**src/rtl/placement_coord_cmp.sv**
```systemverilog
// Coordinate checks shared by the node pass and the back-reference pass.
//   x, y        : signed coordinates read from pos_X / pos_Y
//   row, col    : expected coordinates of the current grid cell
//   in_range_c  : both coordinates in 0..N-1 (signed compare)
//   match_c     : (x,y) equals (row,col)
module placement_coord_cmp #(
  parameter int unsigned DATA_W = 32,
  parameter int unsigned RC_W   = 12,
  parameter int unsigned N      = 9
) (
  input  logic [DATA_W-1:0] x,
  input  logic [DATA_W-1:0] y,
  input  logic [RC_W-1:0]   row,
  input  logic [RC_W-1:0]   col,
  output logic              in_range_c,
  output logic              match_c
);

  // A set sign bit rules the coordinate out before the unsigned bound check.
  assign in_range_c = !x[DATA_W-1] && (x < DATA_W'(N)) &&
                      !y[DATA_W-1] && (y < DATA_W'(N));

  assign match_c = (x == DATA_W'(row)) && (y == DATA_W'(col));

endmodule

```
**config.mk**
```make
export PLATFORM = ihp-sg13g2
export DESIGN_NAME = placement_coord_cmp
export DESIGN_NICKNAME = d
export VERILOG_FILES = /design/src/rtl/placement_coord_cmp.sv
export SDC_FILE = /design/constraint.sdc
export NUM_CORES = 1
export LEC_CHECK = 0
export BUFFER_PORTS_ARGS = -buffer_cell sg13g2_buf_2
export CAP_MARGIN = 25
export CORE_AREA = 20 20 83 86
export DETAILED_ROUTE_END_ITERATION = 12
export DIE_AREA = 0 0 103 106
export GPL_TIMING_DRIVEN = 0
export PLACE_DENSITY_LB_ADDON = 0.1
export SLEW_MARGIN = 30
export SYNTH_ARGS = -nofsm -noshare
export SYNTH_HDL_FRONTEND = slang
export SYNTH_SLANG_ARGS = --single-unit
export TNS_END_PERCENT = 1
```
**constraint.sdc**
```tcl
create_clock -name vclk -period 2.5
set_clock_uncertainty 0.1 [all_clocks]
set_input_delay 0.375 -clock vclk [all_inputs]
set_output_delay 0.375 -clock vclk [all_outputs]
set_load 0.03 [all_outputs]
```
## Word level (Yosys, flattened, before mapping)

Index checks and enable logic that the tools add are counted.
W data, S select, Z words.

| cells by class | value |
|---|---|
| $lt $le $gt $ge | 2 |
| equal/unequal tests | 2 |
| reduce and logical (&&, ||, !) cells | 6 |

Operators by type and width:

| operator | number |
|---|---|
| $eq A32 B12 Y1 | 2 |
| $lt A32 B4 Y1 const B | 2 |
| $logic_and A1 B1 Y1 | 4 |
| $logic_not A1 Y1 | 2 |

| storage, ports and cells | value |
|---|---|
| register bits after elaboration | 0 |
| input bits | 88 |
| output and inout bits | 2 |

## Logic depth before layout (Yosys ltp)

Gate-level depths: netlist of run 1.

| logic depth | value |
|---|---|
| depth in word-level cells | 4 |
| depth in mapped cells | 4 |
| gate-level depth less buffers | 4 |

## Worst setup path before layout of run 1

Ideal clock, no wire load.

| timing path | value |
|---|---|
| path kind | in2out |
| from | in y[13] |
| to | out in_range_c |
| data arrival time | 991 ps |
| path slack | 1034 ps |
| cell stages on the path | 4 |
| path buffers | 0 |
| cells stage by stage | nor4_2 nand4_1 nor3_2 and4_1 |

| between the ends | value |
|---|---|
| longest elaborated chain between the ends | 2 |

RTL lines:

| what | RTL line | source |
|---|---|---|
| from (decl) | 12 | `input logic [DATA_W-1:0] y,` |
| $lt A32 B4 Y1 | 21 | `!y[DATA_W-1] && (y < DATA_W'(N));` |
| $logic_and A1 B1 Y1 | 21 |  |
| to (decl) | 15 | `output logic in_range_c,` |

Every way passes these cells.

## Worst setup path after layout of run 1

| timing path | value |
|---|---|
| from | in y[4] |
| to | out match_c |

| between the ends | value |
|---|---|
| longest elaborated chain between the ends | 2 |

RTL lines:

| what | RTL line | source |
|---|---|---|
| $eq A32 B12 Y1 | 23 | `assign match_c = (x == DATA_W'(row)) && (y == DATA_W'(col));` |
| $logic_and A1 B1 Y1 | 23 |  |
| to (decl) | 16 | `output logic match_c` |

Every way passes these cells.

==> flow_metrics.env, run 1 <==
export IMPL_grt_usage_pct=5.25
export IMPL_crit_chain="buf_2 > xnor2_1 > nand4_1 > nor4_1 > and4_1 > buf_2"
export IMPL_antenna_found_initial=0
export IMPL_dpl_instance_area_sq_um=1590
export IMPL_vias=697
export IMPL_cts_setup_buffers=0
export IMPL_syn_area_sq_um=771
export IMPL_drv_fanout=0
export IMPL_rsz0062_at_grt="no"
export IMPL_yosys_warnings=0
export IMPL_dr_wl_metal3_microns=2150
export IMPL_area_growth_pct=106
export IMPL_grt_overflow=0
export IMPL_clockBufferCount=0
export IMPL_p_switching_uw=28.0
export IMPL_io_pins=90
export IMPL_nets=236
export IMPL_crit_fanout=2
export IMPL_end_kind="primary output"
export IMPL_p_seq_uw=0
export IMPL_hold_buffers=0
export IMPL_slew_violations=0
export IMPL_initial_core_util_pct=20.4
export IMPL_final_area_sq_um=1590
export IMPL_yosysTopAreaCellShare_pct=30.1
export IMPL_finalCritPeriodShare_pct=65.8
export IMPL_final_setup_worst_slack_ns=0.855
export IMPL_syn_inst=56
export IMPL_grt_pass1_wl_microns=6090
export IMPL_portBuffers=90
export IMPL_n_tap_cell=0
export IMPL_crit_slowest_cell="and4_1"
export IMPL_coreArea_sq_um=3770
export IMPL_grt_pass1_vias=865
export IMPL_die_w_microns=103
export IMPL_synth_area_leader_cell="xnor2_1"
export IMPL_fmax_mhz=608
export IMPL_cap_violations=0
export IMPL_grt_start_max_net_pins=3
export IMPL_drc_errors=0
export IMPL_sw_frac_of_total_pct=35.6
export IMPL_vias_per_cell=4.77
export IMPL_cellPowerDensity_nw_per_um2=49.5
export IMPL_drt_metal2_wl_microns=2160
export IMPL_crit_top_cell="buf_2"
export IMPL_outcome="complete, no violations"
export IMPL_yosysUniqueCellTypes=13
export IMPL_peakVddDrop_v=0.000212
export IMPL_ant_nets=0
export IMPL_synth_common_cells="xnor2_1 (16), nor4_1 (10), xor2_1 (8)"
export IMPL_yosysMostFrequentCell="xnor2_1"
export IMPL_synthesis_nets=144
export IMPL_regArea_sq_um=0
export IMPL_critPathRequiredTime_ns=2.03
export IMPL_power_total_uw=78.6
export IMPL_worstMarginPinSlew_ns=0.213
export IMPL_worst_setup_path_type="in -> out"
export IMPL_nFillCells=266
export IMPL_preCtsSetupSlack_ns=0.839
export IMPL_wl_metal4_microns=18
export IMPL_seq_cells=0
export IMPL_dpl_hpwl_microns=4160
export IMPL_postSynthAreaPerCell_sq_um=13.8
export IMPL_worst_hold_slack_ns=0.934
export IMPL_fin_util_pct=42.1
export IMPL_fp_dieH_microns=106
export IMPL_p_int_uw=50.5
export IMPL_finalSetupViolCount=0
export IMPL_pg_comb_uw=78.5
export IMPL_wirelength_microns=4330
export IMPL_synth_area_leaders="xnor2_1 (30%), nor4_2 (17%), xor2_1 (15%), nor4_1 (14%), nand4_1 (8.5%)"
export IMPL_hp_class="in -> out"
export IMPL_ctsResizeCount=0
export IMPL_post_route_min_period_ns=1.64
export IMPL_rows=16
export IMPL_dp_cells=146
export IMPL_drtIter0Drc=10
export IMPL_wl_per_cell_microns=29.6
export IMPL_seq_power_share_pct=0
export IMPL_globalplace_congestion=0.628
export IMPL_crit_arrival_ns=1.17
export IMPL_power_leakage_nw=143
export IMPL_p_comb_share_pct=99.8
export IMPL_cpPeakStageDelay_ns=0.19
export IMPL_drive_above_1_share_pct=66.4
export IMPL_instances_no_fill=146
export IMPL_synth_yosys_seq_area_share_pct=0
export IMPL_diodes=0
export IMPL_startpoint_type="input pin"
export IMPL_slew_headroom_pct=91.5
export IMPL_tns_ns=0
export IMPL_hold_viol=0
export IMPL_top_power_group="combinational logic"
export IMPL_dieArea_sq_um=10900
export IMPL_firstDrtPassIters=4
==> layout by cell type, fill, tap and decap left out <==
cell type and count:
buf_2 90, xnor2_1 16, nor4_1 10, xor2_1 8
nor4_2 6, nand4_1 6, and4_1 2, or3_1 2
nand2_1 1, nor3_2 1, nor2_1 1, nor3_1 1
nand3_1 1, a221oi_1 1
==> critical path: cells and delay by family <==
family / cells / cell delay [ns]
simple gates: 3 / 0.52
buf+inv: 2 / 0.19
xor+xnor: 1 / 0.09
==> power groups by stage <==
stage	Sequential [mW]	Combinational, mW	Clock (mW)
floorplan	0	0.0218	0
global placement	0	0.0761	0
detailed placement	0	0.0786	0
CTS	0	0.0789	0
global route	0	0.0852	0
==> cell type report <==
type / instances / area [sq um] / area share (%)
multi-input combinational: 56 / 771 / 48.6
timing repair buffer: 90 / 816 / 51.4
==> cell families after synthesis <==
| kind of cell | Yosys count | share of synthesized area, % |
|---|---|---|
| xor gates and xnor gates | 24 | 45.2 |
| and+or+nand+nor | 31 | 52.9 |
| AOI/OAI and AO/OA | 1 | 1.88 |
==> final timing paths <==
path	from	to	slack, ns	cells after the start
worst max-delay path	y[4]	match_c	0.86	6
worst min-delay path	y[5]	in_range_c	0.93	4
==> layer usage <==
layer	vias up	global-route usage [%]	part of all wire, %
Metal3	6	9.05	50
Metal4	0	0	0.42
Metal5	-	0	0
Metal1	404	-	-
Metal2	287	12.4	50
Power figures use the tool's default switching activity.
==> inputs of run 2 (changes only) <==
--- a/config.mk
+++ b/config.mk
@@ -5,6 +5,7 @@
 export SDC_FILE = /design/constraint.sdc
 export NUM_CORES = 1
 export LEC_CHECK = 0
+export ABC_AREA = 1
 export BUFFER_PORTS_ARGS = -buffer_cell sg13g2_buf_2
 export CAP_MARGIN = 25
 export CORE_AREA = 20 20 83 86
==> constraint.sdc (replaced) <==
create_clock -name vclk -period 1.4
set_clock_uncertainty 0.1 [all_clocks]
set_input_delay 0.21 -clock vclk [all_inputs]
set_output_delay 0.21 -clock vclk [all_outputs]
set_load 0.03 [all_outputs]
==> run 2 against run 1 <==
Utilization grew 8.2 points. Global-route usage shrank 0.23 points. Critical path depth grew 2. Cell count grew 32%. Non-clock buffer count is the same. Count of clock-buffer cells in the layout is the same. Design area grew 20%. Via count grew 13%. Sequential share of layout area is the same. Synthesized cell count grew 82%. Sequential cell count is the same. Largest cell class is now multi-input gates. Highest routed layer is now Metal3.
==> flow_metrics.env, run 2 <==
export IMPL_coreArea_sq_um=3770
export IMPL_hold_buffers=0
export IMPL_drive_above_1_share_pct=63.5
export IMPL_synthesis_nets=190
export IMPL_p_comb_share_pct=99.9
export IMPL_critPathRequiredTime_ns=1.09
export IMPL_seq_power_share_pct=0
export IMPL_n_tap_cell=0
export IMPL_wl_per_cell_microns=22.2
export IMPL_postSynthAreaPerCell_sq_um=10.6
export IMPL_wirelength_microns=4260
export IMPL_worstHoldEndpoint="in_range_c"
export IMPL_layout_commonest_cell="buf_2"
export IMPL_fp_dieH_microns=106
export IMPL_yosysMostFrequentCell="nor2_2"
export IMPL_ant_nets=0
export IMPL_startpoint_type="input pin"
export IMPL_crit_chain="buf_2 > xor2_1 > nor2_1 > nand2_1 > nor2_2 > nand2_2 > nor3_2 > buf_2"
export IMPL_drtIter0Drc=14
export IMPL_crit_slowest_cell="buf_2"
export IMPL_synth_area_leader_cell="nor2_2"
export IMPL_io_pins=90
export IMPL_rows=16
export IMPL_rsz0062_at_grt="no"
export IMPL_initial_core_util_pct=28.7
export IMPL_slew_violations=0
export IMPL_yosys_area_share_simple_pct=68.5
export IMPL_drt_metal2_wl_microns=2360
export IMPL_crit_arrival_ns=0.85
export IMPL_grt_pass1_wl_microns=5980
export IMPL_final_cell_mix="buf_2 (90), nor2_2 (20), nand2_1 (17)"
export IMPL_post_route_min_period_ns=1.16
export IMPL_finalSetupViolCount=0
export IMPL_end_kind="primary output"
export IMPL_grt_overflow=0
export IMPL_seq_cells=0
export IMPL_syn_inst=102
export IMPL_p_seq_uw=0
export IMPL_synth_compound_area_share_pct=1.00
export IMPL_slew_headroom_pct=95.4
export IMPL_hp_class="in -> out"
export IMPL_synth_comb_area_leader="simple AND/OR/NAND/NOR gates"
export IMPL_worstMarginPinSlew_ns=0.115
export IMPL_synth_area_leaders="nor2_2 (20%), xnor2_1 (15%), xor2_1 (15%), nand2_1 (11%), nor2_1 (10%)"
export IMPL_yosysUniqueCellTypes=15
export IMPL_grt_usage_pct=5.02
export IMPL_wl_metal4_microns=0
export IMPL_vias_per_cell=4.11
export IMPL_dpl_hpwl_microns=4120
export IMPL_firstDrtPassIters=2
export IMPL_fmax_mhz=863
export IMPL_globalplace_congestion=0.579
export IMPL_syn_area_sq_um=1080
export IMPL_worst_setup_path_type="in -> out"
export IMPL_ctsResizeCount=0
export IMPL_crit_fanout=2
export IMPL_p_switching_uw=61.3
export IMPL_synth_yosys_seq_area_share_pct=0
export IMPL_dr_wl_metal3_microns=1900
export IMPL_yosysTopAreaCellShare_pct=20.1
export IMPL_cap_violations=0
export IMPL_crit_top_cell="buf_2"
export IMPL_vias=789
export IMPL_dpl_instance_area_sq_um=1900
export IMPL_top_power_group="combinational logic"
export IMPL_final_area_sq_um=1900
export IMPL_cts_setup_buffers=0
export IMPL_min_from="y[7]"
export IMPL_yosys_warnings=0
export IMPL_tns_ns=0
export IMPL_power_leakage_nw=126
export IMPL_synth_xor_area_share_pct=29.5
export IMPL_dieArea_sq_um=10900
export IMPL_grt_start_max_net_pins=4
export IMPL_hold_path_cell_count=7
export IMPL_outcome="complete, no violations"
export IMPL_hold_viol=0
export IMPL_clockBufferCount=0
export IMPL_cellPowerDensity_nw_per_um2=85.7
export IMPL_peakVddDrop_v=0.000478
export IMPL_area_growth_pct=75.5
export IMPL_cp_top_family="simple AND/OR/NAND/NOR gates"
export IMPL_grt_pass1_vias=924
export IMPL_drc_errors=0
export IMPL_diodes=0
export IMPL_worst_path_buf_inv=2
export IMPL_portBuffers=90
export IMPL_p_int_uw=101
export IMPL_muxShareOfSynthArea_pct=0
export IMPL_regArea_sq_um=0
export IMPL_drv_fanout=0
export IMPL_synth_common_cells="nor2_2 (20), nand2_1 (17), nor2_1 (15)"
export IMPL_fin_util_pct=50.3
export IMPL_cpPeakStageDelay_ns=0.13
export IMPL_pg_comb_uw=163
export IMPL_nets=282
export IMPL_finalCritPeriodShare_pct=82.7
export IMPL_antenna_found_initial=0
export IMPL_die_w_microns=103
export IMPL_sw_frac_of_total_pct=37.7
run 2: cell count changes after synthesis, sizes merged, moves of 4 or more:
| cell | delta |
|---|---|
| xnor2 | -5 |
| nand2 | +22 |
| nand4 | -6 |
| nor3 | +4 |
| nor2 | +34 |
| nor4 | -13 |
| nor2b | +5 |
run 2: stage by stage:
stage | power, mW | hold slack, ns | worst slack, ns | std cells
6_report | 0.163 | 0.647 | 0.242 | 192
5_1_grt | 0.177 | 0.696 | 0.156 | 192
4_1_cts | 0.164 | 0.656 | 0.227 | 192
3_5_place_dp | 0.163 | 0.657 | 0.231 | 192
3_3_place_gp | 0.159 | 0.655 | 0.237 | 192
2_1_floorplan | 0.0592 | 0.515 | 0.340 | 102
run 2: power groups by stage:
| stage | clock [mW] | combinational (mW) | sequential [mW] |
|---|---|---|---|
| floorplan | 0 | 0.0592 | 0 |
| global placement | 0 | 0.159 | 0 |
| detailed placement | 0 | 0.163 | 0 |
| CTS | 0 | 0.164 | 0 |
| global route | 0 | 0.177 | 0 |
run 2: how the worst max path moves through the flow:
stage               start          to  slack [ns]  cells past startpoint
floorplan           x[18]  in_range_c        0.34                      7
global placement     x[5]     match_c        0.24                      8
detailed placement   x[5]     match_c        0.23                      8
CTS                  x[5]     match_c        0.23                      8
global route         y[6]  in_range_c        0.16                      7
finish               x[5]     match_c        0.24                      8
run 2: layout make-up:
| type | instances | area, sq um |
|---|---|---|
| fill | 253 | 1880 |
| inverter | 2 | 10.9 |
| timing repair buffer | 90 | 816 |
| multi-input combinational | 100 | 1070 |
run 2: kinds of logic (layout without fill, tap and decap cells):
kind of cell | count (synthesis) | count (layout)
xor+xnor | 22 | 22
buf+inv | 2 | 92
simple gates | 77 | 77
compound gates | 1 | 1
run 2: routing by layer:
layer / up-vias / part of all wire, % / GRT usage (%)
Metal3: 0 / 45 / 8.43
Metal2: 288 / 55 / 12.2
Metal4: 0 / 0 / 0
Metal1: 501 / - / -
Metal5: - / 0 / 0
==> inputs of run 3 (changes only) <==
--- a/config.mk
+++ b/config.mk
@@ -5,7 +5,7 @@
 export SDC_FILE = /design/constraint.sdc
 export NUM_CORES = 1
 export LEC_CHECK = 0
-export ABC_AREA = 1
+export ABC_AREA = 0
 export BUFFER_PORTS_ARGS = -buffer_cell sg13g2_buf_2
 export CAP_MARGIN = 25
 export CORE_AREA = 20 20 83 86
==> constraint.sdc (replaced) <==
create_clock -name vclk -period 0.93
set_clock_uncertainty 0.1 [all_clocks]
set_input_delay 0.1395 -clock vclk [all_inputs]
set_output_delay 0.1395 -clock vclk [all_outputs]
set_load 0.03 [all_outputs]
==> run 3 against run 2 <==
The run now ends with negative setup slack unresolved. Sequential cell count unchanged. Die area unchanged. First-iteration DRC count decreased by 21%. Worst setup slack got worse by 0.48 ns. Power increased by 43%. Hold slack got worse by 0.20 ns.
==> flow_metrics.env, run 3 (synthesized netlist as in run 1, its figures left out) <==
export IMPL_final_cell_mix="buf_2 (83), xnor2_1 (16), nor4_2 (10)"
export IMPL_grt_busiest_layer="Metal2"
export IMPL_io_pins=90
export IMPL_crit_fanout=2
export IMPL_multiInputGateArea_sq_um=818
export IMPL_dpl_instance_area_sq_um=1590
export IMPL_crit_slowest_cell="and4_2"
export IMPL_vias=717
export IMPL_dp_cells=146
export IMPL_layout_commonest_cell="buf_2"
export IMPL_slew_violations=0
export IMPL_failed_checks="negative setup slack"
export IMPL_nFillCells=245
export IMPL_coreArea_sq_um=3770
export IMPL_die_w_microns=103
export IMPL_regArea_sq_um=0
export IMPL_finalSetupViolCount=2
export IMPL_final_setup_worst_slack_ns=-0.238
export IMPL_worst_hold_slack_ns=0.451
export IMPL_grt_metal2_usage_pct=12.8
export IMPL_wl_per_cell_microns=31.2
export IMPL_cp_top_family="simple AND/OR/NAND/NOR gates"
export IMPL_drv_fanout=0
export IMPL_cpPeakStageDelay_ns=0.20
export IMPL_clockBufferCount=0
export IMPL_hold_viol=0
export IMPL_grt_usage_pct=5.31
export IMPL_fp_dieH_microns=106
export IMPL_area_growth_pct=125
export IMPL_vias_per_cell=4.91
export IMPL_outcome="finished with violations"
export IMPL_peakVddDrop_v=0.000859
export IMPL_drtIter0Drc=11
export IMPL_pg_comb_uw=232
export IMPL_grt_use_metal4_pct=0
export IMPL_worst_path_stages=6
export IMPL_fmax_mhz=857
export IMPL_startpoint_type="input pin"
export IMPL_worstMarginPinSlew_ns=0.182
export IMPL_initial_core_util_pct=20.4
export IMPL_crit_arrival_ns=0.93
export IMPL_grt_pass1_vias=826
export IMPL_post_route_min_period_ns=1.17
export IMPL_instances_no_fill=146
export IMPL_grt_start_max_net_pins=3
export IMPL_seq_power_share_pct=0
export IMPL_p_comb_share_pct=100.0
export IMPL_hold_buffers=0
export IMPL_portBuffers=90
export IMPL_worst_setup_path_type="in -> out"
export IMPL_slew_headroom_pct=92.7
export IMPL_drc_errors=0
export IMPL_n_tap_cell=0
export IMPL_globalplace_congestion=0.633
export IMPL_dieArea_sq_um=10900
export IMPL_hold_path_cell_count=4
export IMPL_rows=16
export IMPL_sw_frac_of_total_pct=34.9
export IMPL_crit_chain="buf_2 > nor4_2 > nand4_1 > nor3_2 > and4_2 > buf_8"
export IMPL_nets=236
export IMPL_diodes=0
export IMPL_p_switching_uw=81.1
export IMPL_finalCritPeriodShare_pct=126
export IMPL_dpl_hpwl_microns=4060
export IMPL_cellPowerDensity_nw_per_um2=134
export IMPL_drive_above_1_share_pct=70.5
export IMPL_use_metal3_pct=8.95
export IMPL_p_int_uw=151
export IMPL_p_seq_uw=0
export IMPL_power_leakage_nw=139
export IMPL_hp_class="in -> out"
export IMPL_rsz0062_at_grt="yes"
export IMPL_tns_ns=-0.474
export IMPL_ant_nets=0
export IMPL_critPathRequiredTime_ns=0.69
export IMPL_worst_path_buf_inv=2
export IMPL_end_kind="primary output"
export IMPL_antenna_found_initial=0
export IMPL_wirelength_microns=4550
export IMPL_firstDrtPassIters=2
export IMPL_seq_cells=0
export IMPL_cts_setup_buffers=0
export IMPL_final_area_sq_um=1740
export IMPL_top_power_group="combinational logic"
export IMPL_grt_pass1_wl_microns=6130
export IMPL_grt_overflow=0
export IMPL_cap_violations=0
[run 3: changes by cell type in the layout (fill, tap and decap cells not counted), sizes merged, moves of 3 or more]
cell / delta
nand2: -22
nand4: +6
nor2: -34
nor2b: -5
nor3: -4
nor4: +13
xnor2: +5
xor2: -3
[run 3: path summary, 6_finish.rpt]
check	start	end	slack, ns
min	y[5]	in_range_c	0.45
max	y[13]	match_c	-0.24
[run 3: tightest hold or removal path, delay by kind of cell]
| kind | cells | cell delay [ns] |
|---|---|---|
| buffers and inverters | 2 | 0.14 |
| AND/OR/NAND/NOR | 2 | 0.13 |
[run 3: cell type report]
type                            instances  share of cell area [%]
Multi-Input combinational cell         56                    47.1
Timing Repair Buffer                   90                    52.9
[run 3: routing by layer]
layer	vias up	wire length (microns)
Metal5	-	0
Metal4	0	0
Metal3	0	2180
Metal2	313	2370
Metal1	404	-
[run 3: power by group through the flow]
stage	sequential (mW)	clock [mW]	combinational [mW]
after floorplan	0	0	0.0587
after global placement	0	0	0.205
after detailed placement	0	0	0.210
after CTS	0	0	0.217
after global routing	0	0	0.252
[run 3: metrics by stage]
| step | power [mW] | utilization [%] | setup slack, ns |
|---|---|---|---|
| 5_1_grt | 0.252 | 46.0 | -0.336 |
| 3_5_place_dp | 0.210 | 42.2 | -0.288 |
| 3_3_place_gp | 0.205 | 42.2 | -0.288 |
| 4_1_cts | 0.217 | 44.2 | -0.246 |
| 2_1_floorplan | 0.0587 | - | -0.0557 |
| 6_report | 0.232 | 46.0 | -0.238 |
[run 3: what timing repair did]
item                                   in CTS  in global routing
pin swaps                                   7                  6
endpoints found under the hold margin       0                  0
setup endpoints to repair                   2                  2
resized for setup                           8                  5
cloned                                      0                  0
